**src/rtl/vga_output_stage.sv**
```systemverilog
// vga_output_stage: final pixel path of the VGA display.
// Composites LAYERS sprite layers over a background tile with fixed priority
// (layer 0 highest), delays the result PIPE_STAGES cycles together with the
// display enable, and blanks the colour outputs outside active video.
// Optional fade engine (brightness FSM and per-channel multiply) is compiled
// in only when the macro VGA_FADE_EN is defined; otherwise brightness is
// fixed at full scale and the fade inputs are ignored.
// frame_count counts frame_start pulses in every build.

module vga_output_stage #(
    parameter int COLOR_BITS       = 4,
    parameter int LAYERS           = 3,
    parameter int PIPE_STAGES      = 2,
    parameter int FADE_STEP_FRAMES = 4
) (
    input  logic                             vga_clock,
    input  logic                             reset,
    input  logic [LAYERS*3*COLOR_BITS-1:0]   layer_rgb,
    input  logic [LAYERS-1:0]                layer_opaque,
    input  logic [3*COLOR_BITS-1:0]          bg_rgb,
    input  logic                             display_enable,
    input  logic                             frame_start,
    input  logic                             fade_req,
    input  logic                             fade_dir,
    output logic [COLOR_BITS-1:0]            vga_red,
    output logic [COLOR_BITS-1:0]            vga_green,
    output logic [COLOR_BITS-1:0]            vga_blue,
    output logic                             pixel_valid,
    output logic                             fade_busy,
    output logic [15:0]                      frame_count
);

    localparam int PIX_W = 3 * COLOR_BITS;
    // Registers ahead of the output stage: stage 1 plus the pure delay stages.
    localparam int DLY   = PIPE_STAGES - 1;

    logic [PIX_W-1:0] comp_s;
    logic [PIX_W-1:0] pix_r [0:DLY-1];
    logic [DLY-1:0]   en_r;
    logic [PIX_W-1:0] last_pix_s;
    logic             last_en_s;

    // Fixed-priority composite: walk from the lowest-priority layer upward so
    // the lowest-indexed opaque layer is the last one to overwrite the colour.
    always_comb begin
        comp_s = bg_rgb;
        for (int i = LAYERS - 1; i >= 0; i--) begin
            comp_s = layer_opaque[i] ? layer_rgb[i*PIX_W +: PIX_W] : comp_s;
        end
    end

    // Stage 1 capture of the composited colour and enable, followed by the delay chain.
    always_ff @(posedge vga_clock or negedge reset) begin
        if (!reset) begin
            for (int i = 0; i < DLY; i++) begin
                pix_r[i] <= {PIX_W{1'b0}};
                en_r[i]  <= 1'b0;
            end
        end else begin
            pix_r[0] <= comp_s;
            en_r[0]  <= display_enable;
            for (int i = 1; i < DLY; i++) begin
                pix_r[i] <= pix_r[i-1];
                en_r[i]  <= en_r[i-1];
            end
        end
    end

    assign last_pix_s = pix_r[DLY-1];
    assign last_en_s  = en_r[DLY-1];

`ifdef VGA_FADE_EN

    typedef enum logic [1:0] {
        ST_IDLE     = 2'd0,
        ST_FADE_IN  = 2'd1,
        ST_FADE_OUT = 2'd2
    } fade_state_t;

    localparam int                STEP_W    = (FADE_STEP_FRAMES > 1) ? $clog2(FADE_STEP_FRAMES) : 1;
    localparam logic [STEP_W-1:0] STEP_LAST = STEP_W'(FADE_STEP_FRAMES - 1);
    localparam logic [STEP_W-1:0] STEP_ONE  = STEP_W'(32'd1);
    localparam logic [STEP_W-1:0] STEP_ZERO = {STEP_W{1'b0}};

    fade_state_t       state_r;
    logic [4:0]        bright_r;
    logic [STEP_W-1:0] step_cnt_r;
    logic              fade_busy_r;

    // out = (c * B) >> 4 with B in 0..16; B = 16 is an exact pass-through.
    function automatic logic [COLOR_BITS-1:0] scale_ch(input logic [COLOR_BITS-1:0] c,
                                                        input logic [4:0]            b);
        return COLOR_BITS'(({5'd0, c} * {{COLOR_BITS{1'b0}}, b}) >> 3'd4);
    endfunction

    // Fade FSM: a request always wins over a coincident frame_start and restarts
    // the step counter; brightness only moves on frame_start so it never changes mid-frame.
    always_ff @(posedge vga_clock or negedge reset) begin
        if (!reset) begin
            state_r     <= ST_IDLE;
            bright_r    <= 5'd16;
            step_cnt_r  <= STEP_ZERO;
            fade_busy_r <= 1'b0;
        end else if (fade_req) begin
            step_cnt_r <= STEP_ZERO;
            if (fade_dir) begin
                if (bright_r < 5'd16) begin
                    state_r     <= ST_FADE_IN;
                    fade_busy_r <= 1'b1;
                end else begin
                    state_r     <= ST_IDLE;
                    fade_busy_r <= 1'b0;
                end
            end else begin
                if (bright_r > 5'd0) begin
                    state_r     <= ST_FADE_OUT;
                    fade_busy_r <= 1'b1;
                end else begin
                    state_r     <= ST_IDLE;
                    fade_busy_r <= 1'b0;
                end
            end
        end else if (frame_start) begin
            case (state_r)
                ST_IDLE: begin
                    step_cnt_r <= STEP_ZERO;
                end
                ST_FADE_IN: begin
                    if (step_cnt_r == STEP_LAST) begin
                        step_cnt_r <= STEP_ZERO;
                        bright_r   <= bright_r + 5'd1;
                        if (bright_r == 5'd15) begin
                            state_r     <= ST_IDLE;
                            fade_busy_r <= 1'b0;
                        end else begin
                            state_r     <= ST_FADE_IN;
                            fade_busy_r <= 1'b1;
                        end
                    end else begin
                        step_cnt_r <= step_cnt_r + STEP_ONE;
                    end
                end
                ST_FADE_OUT: begin
                    if (step_cnt_r == STEP_LAST) begin
                        step_cnt_r <= STEP_ZERO;
                        bright_r   <= bright_r - 5'd1;
                        if (bright_r == 5'd1) begin
                            state_r     <= ST_IDLE;
                            fade_busy_r <= 1'b0;
                        end else begin
                            state_r     <= ST_FADE_OUT;
                            fade_busy_r <= 1'b1;
                        end
                    end else begin
                        step_cnt_r <= step_cnt_r + STEP_ONE;
                    end
                end
                default: begin
                    state_r     <= ST_IDLE;
                    step_cnt_r  <= STEP_ZERO;
                    fade_busy_r <= 1'b0;
                end
            endcase
        end
    end

    assign fade_busy = fade_busy_r;

    // Output stage: brightness scaling and blanking on the delayed enable.
    always_ff @(posedge vga_clock or negedge reset) begin
        if (!reset) begin
            vga_red     <= {COLOR_BITS{1'b0}};
            vga_green   <= {COLOR_BITS{1'b0}};
            vga_blue    <= {COLOR_BITS{1'b0}};
            pixel_valid <= 1'b0;
        end else begin
            pixel_valid <= last_en_s;
            if (last_en_s) begin
                vga_red   <= scale_ch(last_pix_s[PIX_W-1 -: COLOR_BITS], bright_r);
                vga_green <= scale_ch(last_pix_s[2*COLOR_BITS-1 -: COLOR_BITS], bright_r);
                vga_blue  <= scale_ch(last_pix_s[COLOR_BITS-1:0], bright_r);
            end else begin
                vga_red   <= {COLOR_BITS{1'b0}};
                vga_green <= {COLOR_BITS{1'b0}};
                vga_blue  <= {COLOR_BITS{1'b0}};
            end
        end
    end

`else

    // Fade engine absent: brightness is permanently full scale.
    logic unused_fade_s;
    assign unused_fade_s = fade_req ^ fade_dir;
    assign fade_busy     = 1'b0;

    // Output stage: blanking on the delayed enable, colour passed unchanged.
    always_ff @(posedge vga_clock or negedge reset) begin
        if (!reset) begin
            vga_red     <= {COLOR_BITS{1'b0}};
            vga_green   <= {COLOR_BITS{1'b0}};
            vga_blue    <= {COLOR_BITS{1'b0}};
            pixel_valid <= 1'b0;
        end else begin
            pixel_valid <= last_en_s;
            if (last_en_s) begin
                vga_red   <= last_pix_s[PIX_W-1 -: COLOR_BITS];
                vga_green <= last_pix_s[2*COLOR_BITS-1 -: COLOR_BITS];
                vga_blue  <= last_pix_s[COLOR_BITS-1:0];
            end else begin
                vga_red   <= {COLOR_BITS{1'b0}};
                vga_green <= {COLOR_BITS{1'b0}};
                vga_blue  <= {COLOR_BITS{1'b0}};
            end
        end
    end

`endif

    // Free-running frame counter, wraps 0xFFFF -> 0.
    always_ff @(posedge vga_clock or negedge reset) begin
        if (!reset) begin
            frame_count <= 16'd0;
        end else if (frame_start) begin
            frame_count <= frame_count + 16'd1;
        end
    end

endmodule

```
**config.mk**
```make
export PLATFORM = asap7
export DESIGN_NAME = vga_output_stage
export DESIGN_NICKNAME = d
export VERILOG_FILES = /design/src/rtl/vga_output_stage.sv
export SDC_FILE = /design/constraint.sdc
export NUM_CORES = 1
export LEC_CHECK = 0
export ABC_AREA = 1
export ABC_CLOCK_PERIOD_IN_PS = 320
export BUFFER_PORTS_ARGS = -buffer_cell BUFx2_ASAP7_75t_R
export CORE_MARGIN = 2
export CORE_UTILIZATION = 30
export CORNER = BC
export DETAILED_ROUTE_END_ITERATION = 6
export SLEW_MARGIN = 20
export SYNTH_ARGS = -nofsm -noshare
export SYNTH_HDL_FRONTEND = slang
export SYNTH_SLANG_ARGS = --single-unit
```
**constraint.sdc**
```tcl
# times in ps, capacitances in fF
create_clock -name vga_clock -period 320 [get_ports vga_clock]
set_input_delay 32 -clock vga_clock [delete_from_list [all_inputs] [get_ports vga_clock]]
set_output_delay 32 -clock vga_clock [all_outputs]
set_load 0.5 [all_outputs]
```
**asap7_excerpts/config.mk**
```make
# Excerpt of asap7/config.mk
# A value set with ?= is a default, which the design's own settings replace.
export DONT_USE_CELLS          = *x1p*_ASAP7* *xp*_ASAP7*
export DONT_USE_CELLS          += SDF* ICG*
export IO_PLACER_H             ?= M4
export IO_PLACER_V             ?= M5
export PLACE_DENSITY ?= 0.60
export MIN_ROUTING_LAYER       ?= M2
export MIN_CLK_ROUTING_LAYER   ?= M4
export MAX_ROUTING_LAYER       ?= M7
```
**asap7_excerpts/tech.lef**
```lef
# Excerpt of asap7/lef/asap7_tech_1x_201209.lef
LAYER M2
  TYPE ROUTING ;
  DIRECTION HORIZONTAL ;
  WIDTH 0.018 ;
  PITCH 0.045 0.036 ;
END M2
LAYER M3
  TYPE ROUTING ;
  DIRECTION VERTICAL ;
  PITCH 0.036 ;
  WIDTH 0.018 ;
END M3
LAYER M4
  TYPE ROUTING ;
  DIRECTION HORIZONTAL ;
  PITCH 0.048 ;
  WIDTH 0.024 ;
END M4
LAYER M5
  TYPE ROUTING ;
  DIRECTION VERTICAL ;
  PITCH 0.048 ;
  WIDTH 0.024 ;
END M5
LAYER M6
  TYPE ROUTING ;
  DIRECTION HORIZONTAL ;
  PITCH 0.064 ;
  WIDTH 0.032 ;
END M6
LAYER M7
  TYPE ROUTING ;
  DIRECTION VERTICAL ;
  PITCH 0.064 ;
  WIDTH 0.032 ;
  TYPE ROUTING ;
  DIRECTION VERTICAL ;
END M7
# Excerpt of asap7/lef/asap7sc7p5t_28_R_1x_220121a.lef
SITE asap7sc7p5t
  CLASS CORE ;
  SIZE 0.054 BY 0.270 ;
END asap7sc7p5t
```
**asap7_excerpts/setRC.tcl**
```tcl
# Excerpt of asap7/setRC.tcl
# Resistance in kohm and capacitance in fF, per um of wire. Final timing uses extracted values instead.
set_layer_rc -layer M2 -resistance 4.62311E-02 -capacitance 1.84542E-01
set_layer_rc -layer M3 -resistance 3.63251E-02 -capacitance 1.53955E-01
set_layer_rc -layer M4 -resistance 2.03083E-02 -capacitance 1.89434E-01
set_layer_rc -layer M5 -resistance 1.93005E-02 -capacitance 1.71593E-01
set_layer_rc -layer M6 -resistance 1.18619E-02 -capacitance 1.76146E-01
set_layer_rc -layer M7 -resistance 1.25311E-02 -capacitance 1.47030E-01
set_wire_rc -signal -resistance 3.23151E-02 -capacitance 1.73323E-01
set_wire_rc -clock -resistance 5.13971E-02 -capacitance 1.44549E-01
```
**asap7_excerpts/cells.lib**
```liberty
/* Excerpt of the cell library that the flow read, with its values unchanged. Cells: for some kinds
   of gate, the type with the most instances after synthesis (run 1). Some cells of the worst setup
   path after synthesis (run 1) are included. Delay tables are given for some arcs of that path.
   Units and nominal conditions, the same in each file, are given once. Other cells, attributes and
   tables are omitted. */
/* asap7/lib/NLDM/asap7sc7p5t_AO_RVT_FF_nldm_211120.lib.gz */
library (asap7sc7p5t_AO_RVT_FF_nldm_211120) {
  delay_model : table_lookup;
  capacitive_load_unit (1,ff);
  leakage_power_unit : "1pW";
  time_unit : "1ps";
  voltage_unit : "1V";
  nom_temperature : 0;
  nom_voltage : 0.77;
  operating_conditions (PVT_0P77V_0C) {
    process : 1;
    temperature : 0;
    voltage : 0.77;
  }
  cell (AO21x1_ASAP7_75t_R) {
    area : 0.08748;
    leakage_power () {
      value : 82.0151;
    }
    pin (Y) {
      direction : output;
      function : "(A1 * A2) + (B)";
      max_capacitance : 46.08;
    }
    pin (A1) {
      direction : input;
      capacitance : 0.620008;
      rise_capacitance : 0.620008;
      fall_capacitance : 0.611597;
    }
    pin (A2) {
      direction : input;
      capacitance : 0.634173;
      rise_capacitance : 0.634173;
      fall_capacitance : 0.634001;
    }
    pin (B) {
      direction : input;
      capacitance : 0.634463;
      rise_capacitance : 0.626818;
      fall_capacitance : 0.634463;
    }
  }
}
/* asap7/lib/NLDM/asap7sc7p5t_INVBUF_RVT_FF_nldm_220122.lib.gz */
library (asap7sc7p5t_INVBUF_RVT_FF_nldm_211120) {
  cell (INVx1_ASAP7_75t_R) {
    area : 0.04374;
    leakage_power () {
      value : 32.6162;
    }
    pin (Y) {
      direction : output;
      function : "!A";
      max_capacitance : 46.08;
    }
    pin (A) {
      direction : input;
      capacitance : 0.683716;
      rise_capacitance : 0.683678;
      fall_capacitance : 0.683716;
    }
  }
}
/* asap7/lib/NLDM/asap7sc7p5t_SIMPLE_RVT_FF_nldm_211120.lib.gz */
library (asap7sc7p5t_SIMPLE_RVT_FF_nldm_250407) {
  lu_table_template (delay_template_7x7) {
    variable_1 : input_net_transition;
    variable_2 : total_output_net_capacitance;
  }
  cell (NAND2x1_ASAP7_75t_R) {
    area : 0.08748;
    cell_leakage_power : 73.0228;
    leakage_power () {
      value : 73.0228;
    }
    pin (Y) {
      direction : output;
      function : "(!A) + (!B)";
      max_capacitance : 46.08;
    }
    pin (A) {
      direction : input;
      capacitance : 1.07898;
      rise_capacitance : 1.07898;
      fall_capacitance : 1.04531;
    }
    pin (B) {
      direction : input;
      capacitance : 1.08055;
      rise_capacitance : 1.07894;
      fall_capacitance : 1.08055;
    }
  }
  cell (NOR2x2_ASAP7_75t_R) {
    area : 0.1458;
    pin (Y) {
      direction : output;
      function : "(!A * !B)";
      max_capacitance : 92.16;
      timing () {
        related_pin : "B";
        timing_sense : negative_unate;
        timing_type : combinational;
        cell_fall (delay_template_7x7) {
          index_1 ("5, 10, 20, 40, 80, 160, 320");
          index_2 ("1.44, 2.88, 5.76, 11.52, 23.04, 46.08, 92.16");
          values ( \
            "5.86813, 7.70801, 11.1926, 17.9782, 31.4243, 58.2218, 111.784", \
            "7.20706, 9.18673, 12.7118, 19.545, 33.0224, 59.8424, 113.377", \
            "8.93499, 11.553, 15.7468, 22.679, 36.2024, 63.0602, 116.682", \
            "11.2469, 14.6501, 20.1329, 28.7236, 42.6161, 69.531, 123.135", \
            "14.3224, 18.793, 26.023, 37.358, 54.6758, 82.4575, 136.105", \
            "18.4472, 24.3319, 33.7411, 48.7668, 71.5415, 106.529, 162.142", \
            "23.7494, 31.6237, 44.0818, 63.6772, 93.9787, 140.067, 210.148" \
          );
        }
      }
    }
    pin (A) {
      direction : input;
      capacitance : 2.10831;
      rise_capacitance : 2.03878;
      fall_capacitance : 2.10831;
    }
    pin (B) {
      direction : input;
      capacitance : 2.22658;
      rise_capacitance : 2.22658;
      fall_capacitance : 2.22236;
    }
  }
  cell (XOR2x2_ASAP7_75t_R) {
    area : 0.16038;
    pin (Y) {
      direction : output;
      function : "(A * !B) + (!A * B)";
      max_capacitance : 92.16;
      timing () {
        related_pin : "A";
        timing_sense : non_unate;
        timing_type : combinational;
        cell_rise (delay_template_7x7) {
          index_1 ("5, 10, 20, 40, 80, 160, 320");
          index_2 ("1.44, 2.88, 5.76, 11.52, 23.04, 46.08, 92.16");
          values ( \
            "23.4709, 26.0977, 30.5693, 38.6187, 54.0005, 84.4399, 145.205", \
            "24.9618, 27.5928, 32.0635, 40.1134, 55.4939, 85.9426, 146.701", \
            "27.5547, 30.1879, 34.6614, 42.7134, 58.1006, 88.5449, 149.304", \
            "31.3886, 34.001, 38.463, 46.5056, 61.9142, 92.3565, 153.093", \
            "37.0121, 39.6316, 44.0942, 52.1406, 67.5065, 97.9539, 158.701", \
            "45.4209, 48.0438, 52.5235, 60.5976, 75.9754, 106.402, 167.142", \
            "58.165, 60.816, 65.3113, 73.4073, 88.825, 119.302, 180.009" \
          );
        }
      }
    }
    pin (A) {
      direction : input;
      capacitance : 0.995826;
      rise_capacitance : 0.918719;
      fall_capacitance : 0.995826;
    }
    pin (B) {
      direction : input;
      capacitance : 1.08174;
      rise_capacitance : 1.08174;
      fall_capacitance : 1.0752;
    }
  }
}
/* asap7/lib/NLDM/asap7sc7p5t_SEQ_RVT_FF_nldm_220123.lib */
library (asap7sc7p5t_SEQ_RVT_FF_nldm_220123) {
  cell (DFFASRHQNx1_ASAP7_75t_R) {
    area : 0.37908;
    leakage_power () {
      value : 190.671;
    }
    pin (QN) {
      direction : output;
      function : "IQN";
      max_capacitance : 46.08;
    }
    pin (CLK) {
      direction : input;
      capacitance : 0.503152;
      rise_capacitance : 0.503152;
      fall_capacitance : 0.502958;
    }
    pin (D) {
      direction : input;
      capacitance : 0.623429;
      rise_capacitance : 0.623429;
      fall_capacitance : 0.620511;
    }
    pin (RESETN) {
      direction : input;
      capacitance : 0.802909;
      rise_capacitance : 0.802909;
      fall_capacitance : 0.800303;
    }
    pin (SETN) {
      direction : input;
      capacitance : 1.16446;
      rise_capacitance : 1.16211;
      fall_capacitance : 1.16446;
    }
    ff (IQN,IQNN) {
      clear : "!SETN";
      clocked_on : "CLK";
      next_state : "!D";
      preset : "!RESETN";
    }
  }
}
```
The excerpt's cells in the synthesized netlist (run 1) --
Cells by type:
- DFFASRHQNx1 | number 42, area 15.921 um^2
- NAND2x1 | number 40, area 3.499 um^2
- INVx1 | number 30, area 1.312 um^2
- AO21x1 | number 24, area 2.100 um^2
- XOR2x2 | number 8, area 1.283 um^2
- NOR2x2 | number 8, area 1.166 um^2
- types not in the excerpt (18) | number 80, area 8.938 um^2
- total | number 232, area 34.219 um^2

Cell delays on the worst setup path before layout (run 1) --
OpenSTA, ideal clock, no wires.
Launch: kind register to register, launch clock arrival 0.0 ps
Arc by arc:
- DFFASRHQNx1 | pins CLK to QN, edge in and out rise to rise, input slew 0.0 ps, fanout 4, load 4.45 fF, arc delay 50.1 ps, output arrival 50.1 ps
- NOR2x2 | pins A to Y, edge in and out rise to fall, input slew 36.4 ps, fanout 3, load 5.26 fF, arc delay 20.1 ps, output arrival 70.2 ps
- NAND3x2 | pins C to Y, edge in and out fall to rise, input slew 23.5 ps, fanout 5, load 8.24 fF, arc delay 26.9 ps, output arrival 97.1 ps
- NOR2x2 | pins B to Y, edge in and out rise to fall, input slew 37.1 ps, fanout 3, load 3.32 fF, arc delay 15.0 ps, output arrival 112.1 ps
- XOR2x2 | pins A to Y, edge in and out fall to rise, input slew 17.2 ps, fanout 1, load 0.62 fF, arc delay 25.3 ps, output arrival 137.4 ps
End of the path: arrival 137.4 ps, data required time 305.3 ps, path slack 167.9 ps

==> summary.txt, run 1 <==
Timing
  • Tmin final: 168 ps
  • Worst-Margin Slew: between 150 and 200 ps
  • Setup violators final: 0
  • Max-slew violations: 0
  • Period utilization: 0.526
  • Max Clk Rate: 5940 MHz
  • Unrepaired setup endpoints after global routing: false
  • Final TNS setup: 0 ps
  • Final Hold Vio Count: 0
  • Final setup margin: 152 ps
  • Clk_skew: about 4.1 ps
  • Relative slew slack: 0.526

Setup path
  • Crit path kind: flop to primary output
  • Worst path top cell family by delay: flip-flops
  • CP startpoint kind: flop
  • Critical Path RT: 288 ps
  • Reg2reg path depth: 4
  • Worst Path Arrival: 136 ps
  • CP Max Fanout: 4
  • Crit path depth: 2
  • Crit-path slowest cell: DFFASRHQNx1
  • Critical path capture point type: primary output
  • Worst-path cell chain: INVx1, BUFx2
  • Slowest Stage Delay on Critical Path: 58 ps
  • Critical path buffer and inverter count: 2

Drt
  • Remaining DRCs: 0
  • Avg Vias per Cell: between 4 and 5
  • M4 wire len: 125 µm
  • TritonRoute pass-1 iters: 2
  • Initial DRC count: 21
  • Total Wirelength: around 660 µm
  • Routed len/inst: 1.49 µm
  • Final ANT Viol Nets: 0
  • Vias: 2188
  • Wl on M2: 250 µm
  • Routed length on M3: 267 µm

Worst hold path
  • Hold Crit Class: input pin to asynchronous set/reset pin

Clock network
  • CTS Buffer Depth: 2
  • Worst-Skew Late Latency: 40 ps
  • Root Driver: BUFx2
  • H-Tree Depth: 2
  • Number of CTS-inserted buffers: 5
  • CTS clk-pin slew, worst paths: about 27 ps
  • Post-CTS Repair Setup Buffers: 0
  • CTS tree: built
  • Clk sinks: 42

Die
  • Std-Cell Rows: 38
  • Starting density of the core: 0.315
  • Core ar.: between 100 and 150 µm²
  • Die height: 14.7 µm
  • DIE AREA: around 220 µm²
  • Chip width: 14.7 µm
  • Ports: 87

Global routing
  • GR Overflow Total: 0
  • First-pass GRT wire length: 1060 µm
  • Vias in the first global route: 2060
  • Largest net degree at the start of global routing: between 40 and 50
  • Overall Global Routing Usage: 0.0381

Final layout
  • Final instance area: 45.0 µm²
  • Final cell count without fillers: approximately 440
  • Area growth syn-to-layout: 31.4%
  • Diodes inserted: 0
  • Final nets: 424
  • Fin util: 0.414
  • Share of cells above drive strength 1: 0.373

Run
  • Total of max-cap violations: 0

Synth
  • Ys Warns: 1
  • Cell Area, Synth: ~34 µm²
  • Synth Area per Inst: 0.147 µm²
  • FF+latch count, synth: 42
  • Synth area leaders: DFFASRHQNx1 (47%), NAND2x1 (10%), AO21x1 (6.1%)
  • Post-Syn Instances: about 230
  • Synth area leader: DFFASRHQNx1
  • Commonest cells post-synth: DFFASRHQNx1 (42), NAND2x1 (40), INVx1 (30)
  • Most common cell in the netlist: DFFASRHQNx1
  • Yosys top cell area share: 0.465
  • Post-synthesis cell type count: 24
  • Most used DFF post-synth: DFFASRHQNx1
  • Asr flop ratio synth: 1.00
  • Sequential share of the synthesized area: 0.465

Power and ir drop
  • Leak pwr: 20.6 nW
  • P per Cell Area: 12100 mW/mm²
  • Peak supply drop: 0.00627 V

Placed design
  • Final HPWL from detailed placement: 567 µm
  • Placed Area: 43.4 µm²
  • Dpl cells: 422
  • Port bufs: between 80 and 90
  • GPL Wtd Cong: 0.536
  • Setup WS pre-CTS: 155 ps

Outcome
  • Status: finished, final reports clean
-- state kept, by name, indices dropped and copies added, names as in the netlist --
name         cells
en_r             1
frame_count     16
last_pix_s      12
pixel_valid      1
vga_green        4
vga_red          4
vga_blue         4
-- through the flow --
step / hold slack, ps / power [mW]
floorplan: 15.1 / 0.404
global placement: 33.1 / 0.458
detailed placement: 33.2 / 0.460
CTS: 0.413 / 0.554
global route: 8.19 / 0.571
finish: 7.13 / 0.546
-- path summary, 6_finish.rpt --
check,endpoint,start,slack (ps)
worst max-delay path,frame_count[5],frame_count[5]$_DFFE_PN0P_,152
min in group vga_clock,en_r$_DFF_PN0_,display_enable,12
max in group asynchronous,vga_blue[3]$_DFF_PN0_,reset,273
worst max register to register,frame_count[8]$_DFFE_PN0P_,frame_count[1]$_DFFE_PN0P_,156
worst min register to register,vga_red[3]$_DFF_PN0_,last_pix_s[11]$_DFF_PN0_,33
worst min-delay path,frame_count[0]$_DFFE_PN0P_,reset,7
-- power breakdown --
part / switching [mW] / internal, mW / total, mW
Sequential: 0.0443 / 0.197 / 0.241
Clock: 0.0657 / 0.0255 / 0.0912
Combinational: 0.112 / 0.102 / 0.214
-- cell type report --
type / count / area, µm²
Tie cell: 43 / 1.88
Multi-Input combinational cell: 140 / 15.5
Fill cell: 546 / 63.6
Timing Repair Buffer: 97 / 7.07
Clock inverter: 2 / 0.175
Tap cell: 76 / 2.22
Inverter: 38 / 1.84
Sequential cell: 42 / 15.9
Clock buffer: 5 / 0.365
-- repair_timing --
item	4_1_cts	5_1_grt
endpoints found under the hold margin	12	1
hold buffers	13	1
resized for setup	0	0
-- cells by family (layout without fill, tap and decap cells) --
logic type / Yosys count / after routing / synth area share
compound gates: 43 / 43 / 0.126
xor+xnor: 9 / 9 / 0.0422
buf+inv: 48 / 142 / 0.0797
flops: 42 / 42 / 0.465
other cells: 2 / 43 / 0.00256
simple gates: 88 / 88 / 0.285
-- per-layer routing --
metal,track usage,share of wire,up-vias
M1,-,-,925
M4,0.0407,0.19,25
M6,0,0,0
M7,0,0,-
M2,0.0761,0.38,1104
M5,0.00792,0.023,0
M3,0.0650,0.41,134
-- placed cells by master (no fill, tap or decap), drive strengths merged --
cell type | synthesis | layout
BUF | 10 | 102
NAND2 | 44 | 44
DFFASRHQN | 42 | 42
TIEHI | 1 | 42
INV | 38 | 40
NOR2 | 30 | 30
AO21 | 24 | 24
AOI21 | 15 | 15
NAND3 | 10 | 10
XOR2 | 8 | 8
NOR3 | 3 | 3
OAI21 | 3 | 3
AND3 | 1 | 1
OA21 | 1 | 1
XNOR2 | 1 | 1
TIELO | 1 | 1
(Power assumes the default switching activity.)
==> run 2, diff against run 1 <==
--- a/config.mk
+++ b/config.mk
@@ -6,7 +6,7 @@
 export NUM_CORES = 1
 export LEC_CHECK = 0
 export ABC_AREA = 1
-export ABC_CLOCK_PERIOD_IN_PS = 320
+export ABC_CLOCK_PERIOD_IN_PS = 140
 export BUFFER_PORTS_ARGS = -buffer_cell BUFx2_ASAP7_75t_R
 export CORE_MARGIN = 2
 export CORE_UTILIZATION = 30
==> constraint.sdc (replaced) <==
# times in ps, capacitances in fF
create_clock -name vga_clock -period 140 [get_ports vga_clock]
set_input_delay 14 -clock vga_clock [delete_from_list [all_inputs] [get_ports vga_clock]]
set_output_delay 14 -clock vga_clock [all_outputs]
set_load 0.5 [all_outputs]
==> run 2 against run 1 <==
Effect of this change:
- the flow now finishes with violations (setup timing)
- first-iteration DRC count is 29% higher
- global-route usage grew 0.24 points
- register-to-register slack got worse by 170 ps
- combinational power rose to 3.6 times the previous value
- utilization increased by 5.7 points
- clock power increased by 130%
- worst hold slack got worse by 3.1 ps
- total power rose to 2.8 times the previous value
- clock skew fell by 0.22 ps
- wire length up 6.7%
- cell area rose by 14%
- critical path depth rose by 2
- critical endpoint is now frame_count[12]$_DFFE_PN0P_
- highest routed layer unchanged
==> summary.txt, run 2 (synthesis results as in run 1) <==
Setup path
  • CP Max Fanout: 5
  • Worst-path cell chain: NOR2x2, NAND3x2, NOR3x1, XOR2x2
  • Slowest Stage Delay on Critical Path: approximately 62 ps
  • Worst path top cell family by delay: flip-flops
  • CP startpoint kind: flop
  • Worst Path Arrival: roughly 180 ps
  • Critical path capture point type: flop
  • Crit path kind: flop to flop
  • Crit-path slowest cell: DFFASRHQNx1
  • Critical path buffer and inverter count: 0
  • Critical Path RT: 168 ps

Final layout
  • Commonest non-fill, non-tap cell in the layout: BUFx2
  • Final nets: approximately 490
  • Most frequent cells in the layout: BUFx2 (117), DFFASRHQNx1 (42), TIEHIx1 (42)
  • Fill cells: 582
  • Largest Register: frame_count
  • Area growth syn-to-layout: 49.4%
  • Reg area: 15.9 µm²
  • Largest register FFs: 16
  • Share of cells above drive strength 1: 0.485
  • Final instance area: 51.1 µm²
  • Diodes inserted: 0
  • Fin util: 0.471
  • Multi-input logic area: 15.7 µm²
  • Final cell count without fillers: 507

Die
  • Die height: 14.7 µm
  • DIE AREA: about 220 µm²
  • Chip width: 14.7 µm
  • Std-Cell Rows: 38
  • Ports: 87
  • Core ar.: 109 µm²
  • Starting density of the core: 0.315

Power and ir drop
  • P per Cell Area: 29500 mW/mm²
  • Switching share of power: 0.380
  • Cell-internal power: 0.935 mW
  • Clk pwr share: 0.139
  • Leak pwr: 26.3 nW
  • P_sw: 0.572 mW
  • Comb pwr share: 0.516
  • Sequential Power Share: 0.345
  • Peak supply drop: 0.0162 V
  • Tot Pwr: roughly 1.5 mW

Clock network
  • Worst-Skew Late Latency: 40 ps
  • CTS Buffer Depth: 2
  • Number of CTS-inserted buffers: 5
  • H-Tree Depth: 2
  • CTS tree: built
  • Root Driver: BUFx2
  • CTS clk-pin slew, worst paths: 28 ps
  • Clk sinks: between 40 and 50

Global routing
  • GR Layer Usage M3: 0.0742
  • Largest net degree at the start of global routing: 25
  • Overall Global Routing Usage: 0.0405
  • GR Overflow Total: 0
  • GR Util M2: 0.0802
  • Vias in the first global route: 2497
  • First-pass GRT wire length: approximately 1200 µm
  • M4 Use GR: 0.0383
  • GRT Max-Usage Layer: M2

Outcome
  • Failing checks: setup timing
  • Status: finished with violations

Timing
  • Clk_skew: ~3.9 ps
  • Final setup margin: -13.0 ps
  • Period utilization: 1.09
  • Final Hold Slack: around 4.0 ps
  • Setup violators final: 20
  • Final Hold Vio Count: 0
  • Max Clk Rate: roughly 6500 MHz
  • Final TNS setup: -157 ps
  • Relative slew slack: 0.745
  • Unrepaired setup endpoints after global routing: true
  • Max-slew violations: 0
  • Tmin final: 153 ps
  • Worst-Margin Slew: slightly above 80 ps

Placed design
  • Placed Area: 45.3 µm²
  • Setup WS pre-CTS: -9.83 ps
  • GPL Wtd Cong: 0.534
  • Dpl cells: 443
  • Port bufs: just over 80
  • Final HPWL from detailed placement: 608 µm

Worst hold path
  • Hold Crit Class: input pin to asynchronous set/reset pin

Run
  • Total of max-cap violations: 0

Drt
  • Vias: 2456
  • Initial DRC count: 27
  • Total Wirelength: 702 µm
  • Remaining DRCs: 0
  • Final ANT Viol Nets: 0
  • Routed len/inst: 1.38 µm
  • Avg Vias per Cell: 4.84
  • TritonRoute pass-1 iters: 4
-- run 2: cell types whose count changed in the layout (fill, tap and decap cells not counted), moves of 4 or more --
| cell | before | now |
|---|---|---|
| BUFx3 | 0 | 41 |
| BUFx2 | 102 | 117 |
| BUFx6f | 0 | 8 |
| INVx1 | 30 | 24 |
| INVx2 | 5 | 9 |
-- run 2: path summary, 6_finish.rpt --
kind | slack, ps | cells after the start | end | start
min in group vga_clock | 5 | 4 | en_r$_DFF_PN0_ | display_enable
max in group asynchronous | 110 | 4 | last_pix_s[0]$_DFF_PN0_ | reset
max | -13 | 4 | frame_count[12]$_DFFE_PN0P_ | frame_count[0]$_DFFE_PN0P_
min reg2reg | 33 | 1 | vga_red[2]$_DFF_PN0_ | last_pix_s[10]$_DFF_PN0_
max reg2reg | -13 | 4 | frame_count[12]$_DFFE_PN0P_ | frame_count[0]$_DFFE_PN0P_
min | 4 | 4 | frame_count[11]$_DFFE_PN0P_ | reset
-- run 2: area by class of cell --
type,instances,share of cell area
multi-input combinational,140,0.307
timing repair buffer,161,0.253
clock inverter,2,0.00342
sequential,42,0.311
clock buffer,5,0.00713
tap,76,0.0433
inverter,38,0.0388
tie,43,0.0368
-- run 2: timing repair --
item / 4_1_cts / 5_1_grt
hold buffers: 42 / 0
setup endpoints to repair: 23 / 29
gates resized for setup: 12 / 18
pin swaps: 4 / 8
hold endpoints to repair: 31 / 0
setup buffers: 7 / 8
-- run 2: worst min-delay path, cell delays in order --
cell and delay, ps:
BUFx2 10, BUFx2 12, BUFx2 14, BUFx6f 19
-- run 2: routing by layer --
metal | wire length [µm] | up-vias
M4 | 121 | 25
M5 | 17 | 0
M7 | 0 | -
M1 | - | 1054
M6 | 0 | 0
M2 | 266 | 1244
M3 | 297 | 133
-- run 2: power by group through the flow --
stage	logic [mW]	registers, mW	clock network (mW)
finish	0.778	0.520	0.209
global route	0.817	0.525	0.230
CTS	0.673	0.530	0.215
detailed placement	0.592	0.543	0
global placement	0.589	0.542	0
floorplan	0.381	0.543	0
